### config.mk
export PLATFORM = asap7
export DESIGN_NAME = mem_port_arbiter
export DESIGN_NICKNAME = d
export VERILOG_FILES = /design/src/rtl/mem_port_arbiter.sv
export SDC_FILE = /design/constraint.sdc
export NUM_CORES = 1
export LEC_CHECK = 0
export ABC_AREA = 1
export BUFFER_PORTS_ARGS = -buffer_cell BUFx4_ASAP7_75t_R
export CORE_MARGIN = 1
export CORE_UTILIZATION = 50
export CORNER = BC
export DETAILED_ROUTE_END_ITERATION = 10
export PLACE_DENSITY = 0.81
export SYNTH_ARGS = -nofsm -noshare
export SYNTH_HDL_FRONTEND = slang
export SYNTH_SLANG_ARGS = --single-unit
### constraint.sdc
# times in ps, capacitances in fF
create_clock -name clk -period 360 [get_ports clk]
set_input_delay 18 -clock clk [delete_from_list [all_inputs] [get_ports clk]]
set_output_delay 18 -clock clk [all_outputs]
set_load 0.5 [all_outputs]
### src/rtl/mem_port_arbiter.sv
// mem_port_arbiter: shares one Avalon-MM master port between the instruction-fetch
// and data-memory request sides, with one transaction outstanding at a time.
module mem_port_arbiter #(
  parameter int unsigned       ADDR_W   = 32,
  parameter int unsigned       DATA_W   = 32,
  parameter int unsigned       TIMEOUT  = 255,
  parameter logic [DATA_W-1:0] ERR_DATA = DATA_W'(32'hDEADBEEF)
) (
  input  logic                clk,
  input  logic                reset,
  input  logic                i_read_en,
  input  logic [ADDR_W-1:0]   i_addr,
  output logic [DATA_W-1:0]   i_readdata,
  output logic                i_stall,
  input  logic                d_read_en,
  input  logic                d_write_en,
  input  logic [ADDR_W-1:0]   d_addr,
  input  logic [DATA_W-1:0]   d_writedata,
  input  logic [DATA_W/8-1:0] d_byteenable,
  output logic [DATA_W-1:0]   d_readdata,
  output logic                d_stall,
  output logic [ADDR_W-1:0]   avm_address,
  output logic                avm_read,
  output logic                avm_write,
  output logic [DATA_W-1:0]   avm_writedata,
  output logic [DATA_W/8-1:0] avm_byteenable,
  input  logic                avm_waitrequest,
  input  logic [DATA_W-1:0]   avm_readdata,
  input  logic                avm_readdatavalid,
  output logic                bus_error,
  output logic                busy
);
  localparam int unsigned BE_W     = DATA_W / 8;
  localparam logic [7:0]  TMO_LAST = 8'(TIMEOUT - 1);

  typedef enum logic [1:0] {IDLE, ISSUE, WAIT_RD, RESP} state_t;

  state_t              state, state_n;
  logic                grant_d, last_d, gnt_d_n;
  logic                cmd_write;
  logic [ADDR_W-1:0]   cmd_addr;
  logic [DATA_W-1:0]   cmd_wdata;
  logic [BE_W-1:0]     cmd_be;
  logic [7:0]          tmo_cnt;
  logic [DATA_W-1:0]   i_rdata, d_rdata, rd_data;
  logic                bus_err;
  logic                d_req, tmo_last, timeout, rd_done;

  assign d_req    = d_read_en | d_write_en;
  assign tmo_last = (tmo_cnt == TMO_LAST);
  // Data wins unless it also won last time and the instruction side is waiting.
  assign gnt_d_n  = d_req & ~(last_d & i_read_en);
  assign rd_data  = timeout ? ERR_DATA : avm_readdata;

  always_comb begin
    state_n = state;
    timeout = 1'b0;
    rd_done = 1'b0;
    case (state)
      IDLE: if (d_req || i_read_en) state_n = ISSUE;
      ISSUE: begin
        if (!avm_waitrequest && cmd_write) begin
          state_n = RESP;
        end else if (tmo_last) begin
          state_n = RESP;
          timeout = 1'b1;
        end else if (!avm_waitrequest) begin
          state_n = WAIT_RD;
        end
      end
      WAIT_RD: begin
        if (avm_readdatavalid) begin
          state_n = RESP;
          rd_done = 1'b1;
        end else if (tmo_last) begin
          state_n = RESP;
          timeout = 1'b1;
        end
      end
      RESP:    state_n = IDLE;
      default: state_n = IDLE;
    endcase
  end

  always_ff @(posedge clk or negedge reset) begin
    if (!reset) state <= IDLE;
    else        state <= state_n;
  end

  always_ff @(posedge clk or negedge reset) begin
    if (!reset) begin
      grant_d   <= 1'b0;
      last_d    <= 1'b0;
      cmd_write <= 1'b0;
      cmd_addr  <= '0;
      cmd_wdata <= '0;
      cmd_be    <= '0;
      tmo_cnt   <= '0;
      i_rdata   <= '0;
      d_rdata   <= '0;
      bus_err   <= 1'b0;
    end else begin
      if (state == IDLE && state_n == ISSUE) begin
        grant_d   <= gnt_d_n;
        last_d    <= gnt_d_n;
        cmd_write <= gnt_d_n & d_write_en;
        cmd_addr  <= gnt_d_n ? d_addr : i_addr;
        cmd_wdata <= gnt_d_n ? d_writedata : '0;
        cmd_be    <= gnt_d_n ? d_byteenable : '1;
        tmo_cnt   <= '0;
      end else if (state == ISSUE || state == WAIT_RD) begin
        tmo_cnt <= tmo_cnt + 8'd1;
      end
      if (timeout) bus_err <= 1'b1;
      // Data lands on the edge into RESP, only for a side still requesting.
      if (rd_done || (timeout && !cmd_write)) begin
        if (grant_d && d_req)      d_rdata <= rd_data;
        if (!grant_d && i_read_en) i_rdata <= rd_data;
      end
    end
  end

  assign avm_read       = (state == ISSUE) & ~cmd_write;
  assign avm_write      = (state == ISSUE) & cmd_write;
  assign avm_address    = cmd_addr;
  assign avm_writedata  = cmd_wdata;
  assign avm_byteenable = cmd_be;
  assign i_readdata     = i_rdata;
  assign d_readdata     = d_rdata;
  assign bus_error      = bus_err;
  assign busy           = (state != IDLE);
  assign i_stall        = reset & i_read_en & ~((state == RESP) & ~grant_d);
  assign d_stall        = reset & d_req & ~((state == RESP) & grant_d);
endmodule

# == Yosys cells after proc, flatten, opt, wreduce, memory -nomap -nowiden ==
# Cells that the tools add are included.
# totals
regBits,145
inputBits,139
output_inout_bits,138
elab_cells,68
# classes
add_sub_neg,1
n_eq_ne,5
n_mux,19
n_bitwise,17
n_reduce_logical,16
# ops
cell,n
two-way mux 32 bit,3
two-way mux 8 bit,2
two-way mux 2 bit,6
bitwise AND 1 bit,11
"adder 8 x 1 -> 8 bit, second input constant",1
"equality test 8 bit, second input constant",1
one-hot mux 2 bit (4 select lines),1
logical AND 1 bit,5
two-way mux 1 bit,5
inverter 1 bit,5
"equality test 2 x 1 -> 1 bit, second input constant",2
"equality test 2 bit, second input constant",2
two-way mux 4 bit,1
AND reduction 2 bit,2
nonzero test 2 bit,2
zero test 1 bit,3
logical OR 1 bit,3
zero test 2 bit,1
one-hot mux 1 bit (2 select lines),1
bitwise OR 1 bit,1

# == Logic depth before layout (Yosys ltp) ==
# Gate-level depths: netlist of run 1.
# depth
depth_word,7
depth_mapped,10
ltp_nobuf,8

# == Worst setup path before layout of run 1 ==
# No wires, ideal clock.
# synth_timing
kind,reg2reg
from,register state[0]
to,"register d_rdata[10], in the netlist d_readdata[10]"
arrival_ps,201.0
required_ps,345.0
setup_slack_ps,144.0
path_stages_with_launch,11
path_buffers,2
period_less_slack_ps,216.0
cell_sequence,DFFASRHQNx1 INVx4 NAND2x2 NOR2x1 NOR2x2 NOR2x2 AOI21x1 BUFx12f BUFx12f OAI21x1 NAND2x2
# synth_between
elab_chain_len,5
elab_cells_between_ends,8
cone_classes,eq/ne (2); mux (3); reduce/logical (3)
# synth_rtl
element,line_no,source
from (decl),38,"state_t state, state_n;"
from (signal assigned),87,else state <= state_n;
equality test 2 bit or equality test 2 x 1 -> 1 bit (tied branches),59,case (state)
one-hot mux 1 bit (2 select lines),59,
logical AND 1 bit,116,if (rd_done || (timeout && !cmd_write)) begin
logical OR 1 bit,116,
AND reduction 2 bit (no line),-,
to (signal assigned),117,if (grant_d && d_req) d_rdata <= rd_data;
to (decl),45,"logic [DATA_W-1:0] i_rdata, d_rdata, rd_data;"
# Parallel ways exist; a longest one is shown, timed or not.
# A chain may end at the register's enable or synchronous reset.

# == Final worst setup path of run 1 ==
# layout_timing
from,register state[1]
to,"register d_rdata[30], in the netlist d_readdata[30]"
# Same word-level chain as after synthesis.

==> flow_metrics.tcl, run 1 <==
set metrics [dict create \
    crit_path_start_kind "flip-flop" \
    finalSetupViolations 0 \
    routedWlPerCell_um 2.21 \
    arrival_ps 345 \
    die_y_um 17.7 \
    drive_gt1_share_pct 49.5 \
    dieArea_um2 313 \
    avgSynthCellArea_um2 0.156 \
    p_clk_share_pct 16.1 \
    worst_hold_path_type "input pin to async pin" \
    cts-root-buf "BUFx4" \
    stdcell_area_um2 180 \
    max_stage_delay_ps 63 \
    tightest_slew_ps 191 \
    start_util_pct 51.1 \
    synth_area_leader_cell "DFFASRHQNx1" \
    regArea_um2 55.0 \
    power.density_mw_per_mm2 21000 \
    power_frac_seq_pct 28.2 \
    rows 57 \
    skew_ps 3.82 \
    comb_power_share_pct 55.6 \
    ys_ff_latch 145 \
    setup.worst_path.class "flip-flop to flip-flop" \
    clkSinkCount 145 \
    gr-usage-all-layers_pct 13.3 \
    drtPass1Iterations 4 \
    fin_nets 1586 \
    fin_ws_ps 70.0 \
    critPathBufInv 2 \
    crit_fanout 64 \
    multi_input_area_um2 54.5 \
    hold_violations 0 \
    max_freq_mhz 3450 \
    overflow 0 \
    fillCellCount 1002 \
    crit_top_cell "NAND2x2" \
    vias 10308 \
    synthesis.area_um2 123 \
    hold_slack_ps 0.790 \
    gp_congestion 0.561 \
    crit_chain "INVx3 -> NOR2x1 -> NAND2x2 -> NAND2x2 -> NAND2x2 -> OAI21x1 -> BUFx24 -> NAND3x1 -> NAND2x2" \
    yosys-top-cells-area "DFFASRHQNx1, NAND2x2, NAND3x1" \
    port_buffers 276 \
    yosys_warnings 1 \
    post-route-util_pct 74.8 \
    synth_cell_type_count 28 \
    switching_share_pct 37.1 \
    power_leakage_uw 0.0919 \
    htree_levels 4 \
    ir_drop_v 0.00922 \
    dpl_cell_area_um2 156 \
    end_kind "flip-flop" \
    cts_tree "built" \
    finalCritPeriodShare_pct 80.6 \
    syn_inst 789 \
    rsz0062_at_grt "no" \
    netlist.area_leader.share_pct 44.6 \
    cpMaxStageDelayCell "DFFASRHQNx1" \
    grt_pass1_vias 9954 \
    path_delay_family "simple AND/OR/NAND/NOR gates" \
    drt_iter0_drc 208 \
    status "finished clean" \
    core_um2 241 \
    pin_count 277 \
    fin_crit_ps 290 \
    fin_setup_tns_ps 0 \
    area_growth_pct 46.4 \
    dp_hpwl_um 2060 \
    place_ws_ps 96.1 \
    cts_buffers 17 \
    clk_pin_slew_ps 13 \
    relSlewSlack_pct 40.4 \
    ctsLongestPathBuffers 2 \
    power.internal_uw 2380 \
    drt_wl_total_um 3480 \
    chipWidth_um 17.7 \
    ys_seq_area_share_pct 44.6 \
    grt_pass1_wl_um 5400 \
    antenna_cells 0 \
    ant_nets 0 \
    grt_max_degree 116 \
    viasPerCell 6.55 \
    worst_ep_required_time_ps 415 \
    drcViolationCount 0 \
    slew_violations 0 \
    p_sw_uw 1400 \
    clock_latency_ps 62 \
    cap_violations 0 \
]
==> metrics by stage <==
stage	total power [µW]	instances
6_report	3780	1574
5_1_grt	3890	1574
4_1_cts	3740	1568
3_5_place_dp	2910	1281
3_3_place_gp	2890	1281
2_1_floorplan	2310	933
==> path summary, 6_finish.rpt <==
check | from | to | slack [ps] | cells after the start
setup / recovery | state[1]$_DFF_PN0_ | d_readdata[30]$_DFFE_PN0P_ | 70 | 9
hold / removal | reset | tmo_cnt[4]$_DFFE_PN0P_ | 0.8 | 3
setup reg to reg | state[1]$_DFF_PN0_ | d_readdata[30]$_DFFE_PN0P_ | 70 | 9
hold reg to reg | bus_error$_DFFE_PN0P_ | bus_error$_DFFE_PN0P_ | 39 | 1
max in group asynchronous | reset | d_readdata[24]$_DFFE_PN0P_ | 295 | 3
min in group clk | avm_readdata[13] | i_readdata[13]$_DFFE_PN0P_ | 2 | 4
==> worst reg2reg max path, stage by stage, from the launching register on <==
cell and delay (ps):
DFFASRHQNx1 63, INVx3 17, NOR2x1 17, NAND2x2 17, NAND2x2 27, NAND2x2 21
OAI21x1 14, BUFx24 31, NAND3x1 69, NAND2x2 8
==> power by group through the flow <==
stage                     sequential [µW]  combinational, µW  clock, µW
after floorplan                      1060               1250          0
after global placement               1070               1830          0
after detailed placement             1070               1840          0
after CTS                            1060               2060        611
after global routing                 1080               2180        629
final                                1070               2110        610
==> cells in the final DEF (no fill, tap or decap), types with 3 or more instances in the layout <==
| master | count |
|---|---|
| NOR2x2 | 4 |
| OA21x2 | 12 |
| NAND3x2 | 16 |
| AOI22x1 | 4 |
| INVx1 | 155 |
| BUFx4 | 277 |
| AO22x1 | 32 |
| OAI21x1 | 66 |
| INVx3 | 3 |
| AND2x2 | 4 |
| BUFx3 | 7 |
| NAND2x1 | 16 |
| AND3x1 | 38 |
| OA22x2 | 32 |
| NAND2x2 | 68 |
| BUFx10 | 16 |
| INVx4 | 3 |
| AO21x1 | 64 |
| TIEHIx1 | 145 |
| DFFASRHQNx1 | 145 |
| INVx5 | 7 |
| BUFx6f | 4 |
| NAND3x1 | 48 |
| AOI21x1 | 3 |
| BUFx2 | 261 |
| NOR2x1 | 18 |
==> layer usage <==
| metal | wire [µm] | part of all wire (%) | up-vias | global-route usage (%) |
|---|---|---|---|---|
| M1 | - | - | 3718 | - |
| M4 | 553 | 16 | 143 | 6.48 |
| M2 | 1060 | 30 | 5467 | 28.2 |
| M7 | 0 | 0 | - | 0 |
| M3 | 1740 | 50 | 980 | 27.0 |
| M5 | 129 | 3.7 | 0 | 3.57 |
| M6 | 0 | 0 | 0 | 0 |
==> cell families after synthesis <==
| family | count (synthesis) | share of synthesized area (%) |
|---|---|---|
| buf+inv | 212 | 11.1 |
| other cells | 1 | 0.0355 |
| simple gates | 215 | 24.2 |
| compound gates | 216 | 20.1 |
| flops | 145 | 44.6 |
==> sequential cells by signal, indices dropped and copies added, names as in the netlist <==
register and flops:
tmo_cnt 8, d_readdata 32, avm_address 32, bus_error 1, last_d 1, state 2
cmd_write 1, avm_writedata 32, avm_byteenable 4, i_readdata 32
==> synthesized netlist by cell type (all sizes together) <==
| cell type | count |
|---|---|
| OA21 | 12 |
| NAND3 | 64 |
| AND2 | 4 |
| DFFASRHQN | 145 |
| AND3 | 38 |
| AOI21 | 3 |
| AOI22 | 4 |
| OA211 | 2 |
| NAND2 | 84 |
| OR4 | 2 |
| TIEHI | 1 |
| OR3 | 1 |
| AO22 | 32 |
| OA22 | 32 |
| INV | 158 |
| OAI21 | 66 |
| BUF | 54 |
| NOR2 | 22 |
| OAI22 | 1 |
| AO21 | 64 |
==> what timing repair did <==
action / CTS / global route
resized for setup: 0 / 0
hold buffers: 255 / 6
setup buffers: 0 / 0
hold endpoints to repair: 152 / 7
==> cell type report <==
class	instances	share of cell area, %
clock buffers	20	2.22
clock inverters	12	0.752
inverters	158	3.88
multi-input cells	431	30.2
flip-flops and latches	145	30.5
well taps	114	1.84
tie cells	145	3.52
repair buffers	549	27.1
(Power assumes the default switching activity.)
==> run 2: changes to the inputs <==
clock period = 270 ps   (was 360 ps; I/O delays follow)
==> run 2 against run 1 <==
- sequential share of layout area decreased by 0.76 points
- largest cell class unchanged
- die area did not move
- cell area up 2.6%
- highest routed layer unchanged
- non-clock buffer count is 42 higher
- clock skew fell by 0.16 ps
- first-iteration DRC count is 13% higher
==> flow_metrics.tcl, run 2 (synthesis gave the netlist of run 1 again) <==
set metrics [dict create \
    status "finished clean" \
    layout_commonest_cell "BUFx2" \
    end_kind "flip-flop" \
    chipWidth_um 17.7 \
    clock_latency_ps 62 \
    routedWlPerCell_um 2.25 \
    dp_hpwl_um 2130 \
    core_um2 241 \
    cpMaxStageDelayCell "DFFASRHQNx1" \
    dieArea_um2 313 \
    drive_gt1_share_pct 50.9 \
    place_ws_ps 21.0 \
    relSlewSlack_pct 50.2 \
    clkSinkCount 145 \
    viasPerCell 6.59 \
    grt_pass1_vias 10066 \
    r2r_cells 9 \
    hp-start "d_byteenable[1]" \
    gr-usage-all-layers_pct 13.5 \
    power_leakage_uw 0.0951 \
    ctsResizeCount 0 \
    path_delay_family "simple AND/OR/NAND/NOR gates" \
    max_stage_delay_ps 63 \
    die_y_um 17.7 \
    cts_setup_buffers 0 \
    area_growth_pct 50.2 \
    drt_iter0_drc 234 \
    mostFrequentLayoutCells "BUFx2, BUFx4, INVx1" \
    ir_drop_v 0.00895 \
    tightest_slew_ps 159 \
    cap_violations 0 \
    gp_congestion 0.570 \
    cts_tree "built" \
    pin_count 277 \
    hold_violations 0 \
    finalSetupViolations 0 \
    grt_max_degree 83 \
    fin_setup_tns_ps 0 \
    start_util_pct 51.1 \
    vias 10647 \
    fin_nets 1628 \
    fin_crit_ps 256 \
    worst_ep_required_time_ps 316 \
    critPathBufInv 2 \
    skew_ps 3.66 \
    crit-reg2reg-launch "state[1]$_DFF_PN0_" \
    finalCritPeriodShare_pct 95.0 \
    fin_ws_ps 13.6 \
    setup.worst_path.class "flip-flop to flip-flop" \
    worstHoldEndpoint "avm_byteenable[1]$_DFFE_PN0P_" \
    power_uw 5100 \
    crit_fanout 22 \
    holdPathStages 6 \
    port_buffers 276 \
    max_freq_mhz 3900 \
    ant_nets 0 \
    overflow 0 \
    slew_violations 0 \
    holdBufCountCts 266 \
    ctsLongestPathBuffers 2 \
    crit_chain "INVx3 -> NAND2x2 -> NOR2x1 -> NOR2x2 -> NOR2x2 -> AOI21x1 -> BUFx6f -> OAI21x1 -> NAND2x2" \
    grt_pass1_wl_um 5440 \
    htree_levels 4 \
    crit_path_start_kind "flip-flop" \
    power.density_mw_per_mm2 27600 \
    rsz0062_at_grt "no" \
    rrSetupSlack_ps 14 \
    antenna_cells 0 \
    drtPass1Iterations 4 \
    drt_wl_total_um 3640 \
    drcViolationCount 0 \
    arrival_ps 303 \
    rows 57 \
    worst_hold_path_type "input pin to flip-flop" \
    regToRegEndpoint "d_readdata[4]$_DFFE_PN0P_" \
    clk_pin_slew_ps 13 \
    cts-root-buf "BUFx4" \
    cts_buffers 17 \
]
## run 2: per-layer routing
| metal | track usage [%] | up-vias | routed length, µm | share of wire (%) |
|---|---|---|---|---|
| M6 | 0 | 0 | 0 | 0 |
| M4 | 6.56 | 152 | 549 | 15 |
| M3 | 27.7 | 1046 | 1830 | 50 |
| M1 | - | 3799 | - | - |
| M2 | 28.1 | 5650 | 1090 | 30 |
| M7 | 0 | - | 0 | 0 |
| M5 | 3.87 | 0 | 170 | 4.7 |
## run 2: where the power goes
part	internal (µW)	switching [µW]
sequential	1280	148
combinational	1480	1380
clock	416	391
total	3170	1920
## run 2: area by class of cell
| class | count | area, µm² |
|---|---|---|
| Fill cell | 973 | 56.0 |
| Tie cell | 145 | 6.34 |
| Sequential cell | 145 | 55.0 |
| Clock buffer | 18 | 3.60 |
| Inverter | 158 | 7.00 |
| Tap cell | 114 | 3.32 |
| Clock inverter | 14 | 2.52 |
| Timing Repair Buffer | 591 | 52.7 |
| Multi-Input combinational cell | 431 | 54.5 |
## run 2: worst max-delay path by stage
stage	from	to	slack [ps]	depth (start not counted)
2_1_floorplan	state[0]$_DFF_PN0_	d_readdata[10]$_DFFE_PN0P_	54	10
3_3_place_gp	state[0]$_DFF_PN0_	i_readdata[22]$_DFFE_PN0P_	28	9
3_5_place_dp	state[1]$_DFF_PN0_	i_readdata[19]$_DFFE_PN0P_	21	9
4_1_cts	state[1]$_DFF_PN0_	i_readdata[24]$_DFFE_PN0P_	18	9
5_1_grt	state[1]$_DFF_PN0_	d_readdata[11]$_DFFE_PN0P_	6	9
6_report	state[1]$_DFF_PN0_	d_readdata[4]$_DFFE_PN0P_	14	9
## run 2: worst reg2reg max path: stages, from the launching register on
cell,delay (ps)
DFFASRHQNx1,63
INVx3,16
NAND2x2,15
NOR2x1,16
NOR2x2,19
NOR2x2,15
AOI21x1,32
BUFx6f,30
OAI21x1,23
NAND2x2,11
## run 2: through the flow
| stage | std cells | hold slack (ps) | utilization (%) | instance area (µm²) |
|---|---|---|---|---|
| finish | 1616 | 2.36 | 76.7 | 185 |
| global route | 1616 | 0.150 | 76.7 | 185 |
| CTS | 1591 | -5.56 | 76.0 | 183 |
| detailed placement | 1293 | 30.9 | 65.4 | 158 |
| global placement | 1293 | 30.7 | 65.4 | 158 |
| floorplan | 933 | -3.40 | - | 129 |
==> run 3: changes to the inputs <==
==> constraint.sdc (replaced) <==
# times in ps, capacitances in fF
create_clock -name clk -period 270 [get_ports clk]
set_input_delay 54 -clock clk [delete_from_list [all_inputs] [get_ports clk]]
set_output_delay 54 -clock clk [all_outputs]
set_load 0.5 [all_outputs]
==> run 3 against run 2 <==
- wire length decreased by 23%
- total power decreased by 7.9%
- critical path depth unchanged
- sequential share of layout area increased by 3.8 points
- combinational power decreased by 14%
- register-to-register slack improved by 5 ps
- cell area decreased by 11%
- fmax increased by 1.9%
- critical endpoint is now d_readdata[28]$_DFFE_PN0P_
- largest power group unchanged
==> flow_metrics.tcl, run 3 (synthesis gave the netlist of run 1 again) <==
set metrics [dict create \
    fin_nets 1334 \
    fillCellCount 1205 \
    drcViolationCount 0 \
    fin_crit_ps 252 \
    crit_fanout 44 \
    cts_tree "built" \
    crit_path_start_kind "flip-flop" \
    power_leakage_uw 0.0818 \
    gr-usage-all-layers_pct 11.0 \
    skew_ps 5.38 \
    chipWidth_um 17.7 \
    drive_gt1_share_pct 38.9 \
    drt_iter0_drc 198 \
    overflow 0 \
    relSlewSlack_pct 50.9 \
    rsz0062_at_grt "no" \
    ir_drop_v 0.00986 \
    multi_input_area_um2 54.5 \
    crit_chain "INVx3 -> NAND2x2 -> NOR2x1 -> NOR2x2 -> NOR2x2 -> AOI21x1 -> BUFx6f -> OAI21x1 -> NAND2x2" \
    end_kind "flip-flop" \
    cts_buffers 17 \
    worst_hold_path_type "input pin to flip-flop" \
    pin_count 277 \
    ctsResizeCount 0 \
    vias 8821 \
    clock_latency_ps 63 \
    ctsLongestPathBuffers 2 \
    power.density_mw_per_mm2 28600 \
    max_stage_delay_ps 63 \
    dieArea_um2 313 \
    holdBufCountCts 0 \
    htree_levels 4 \
    cts_setup_buffers 0 \
    worst_ep_required_time_ps 316 \
    slew_violations 0 \
    drt_wl_total_um 2820 \
    setup.worst_path.class "flip-flop to flip-flop" \
    finalSetupViolations 0 \
    core_um2 241 \
    hold_violations 0 \
    layout_commonest_cell "BUFx4" \
    grt_max_degree 90 \
    cts-root-buf "BUFx4" \
    port_buffers 276 \
    max_freq_mhz 3970 \
    dp_hpwl_um 2090 \
    stdcell_area_um2 164 \
    cap_violations 0 \
    clk_pin_slew_ps 17 \
    clkSinkCount 145 \
    arrival_ps 298 \
    drtPass1Iterations 4 \
    status "finished clean" \
    dpl_cell_area_um2 157 \
    routedWlPerCell_um 2.13 \
    gp_congestion 0.563 \
    rows 57 \
    regArea_um2 55.0 \
    grt_pass1_vias 8489 \
    antenna_cells 0 \
    mostFrequentLayoutCells "BUFx4, INVx1, DFFASRHQNx1, TIEHIx1, NAND2x2" \
    tightest_slew_ps 157 \
    die_y_um 17.7 \
    ant_nets 0 \
    start_util_pct 51.1 \
    area_growth_pct 33.3 \
    finalCritPeriodShare_pct 93.2 \
    cpMaxStageDelayCell "DFFASRHQNx1" \
    fin_setup_tns_ps 0 \
    viasPerCell 6.67 \
    grt_pass1_wl_um 4460 \
]
[run 3: cell count changes in the layout (fill, tap and decap cells not counted), sizes merged]
cell,before,now
BUF,609,314
CKINVDC,5,9
INV,167,164
[run 3: layout make-up]
| class | instances | share of cell area (%) |
|---|---|---|
| timing repair buffer | 297 | 18.9 |
| multi-input combinational | 431 | 33.2 |
| tap | 114 | 2.02 |
| clock buffer | 17 | 2.05 |
| inverter | 158 | 4.26 |
| tie | 145 | 3.86 |
| clock inverter | 15 | 2.20 |
| sequential | 145 | 33.5 |
[run 3: metal layers]
layer  GRT usage, %  routed length, µm  vias to the layer above
M1                -                  -                     3215
M6                0                  0                        0
M4             7.32                475                      135
M3             19.7               1270                      722
M5             3.93                137                        2
M2             23.6                930                     4747
M7                0                  0                        -
[run 3: stage by stage]
stage	total power, µW	hold slack (ps)	setup WS [ps]	utilization, %	instances
floorplan	3080	36.0	54.0	-	933
global placement	3870	37.0	36.8	65.2	1290
detailed placement	3900	37.4	32.3	65.2	1290
CTS	4720	5.27	17.5	68.1	1322
global route	4860	3.19	11.7	68.1	1322
finish	4700	6.21	18.3	68.1	1322
[run 3: path summary, 6_finish.rpt]
path / startpoint / to / slack (ps) / cells after the start
setup / recovery: state[1]$_DFF_PN0_ / d_readdata[28]$_DFFE_PN0P_ / 18 / 9
hold reg to reg: bus_error$_DFFE_PN0P_ / bus_error$_DFFE_PN0P_ / 38 / 1
hold / removal: d_writedata[19] / avm_writedata[19]$_DFFE_PN0P_ / 6 / 2
setup reg to reg: state[1]$_DFF_PN0_ / d_readdata[28]$_DFFE_PN0P_ / 18 / 9
max in group asynchronous: reset / d_readdata[25]$_DFFE_PN0P_ / 198 / 2
min in group asynchronous: reset / bus_error$_DFFE_PN0P_ / 19 / 2
[run 3: critical path, delay by kind of cell (launching register included)]
kind	cells	cell delay, ps
flops	1	63
buf+inv	2	44
simple gates	5	73
compound gates	2	31
[run 3: report_power, final]
group / switching [µW] / total (µW) / internal [µW]
combinational: 1230 / 2470 / 1240
clock: 415 / 819 / 404
sequential: 135 / 1410 / 1280
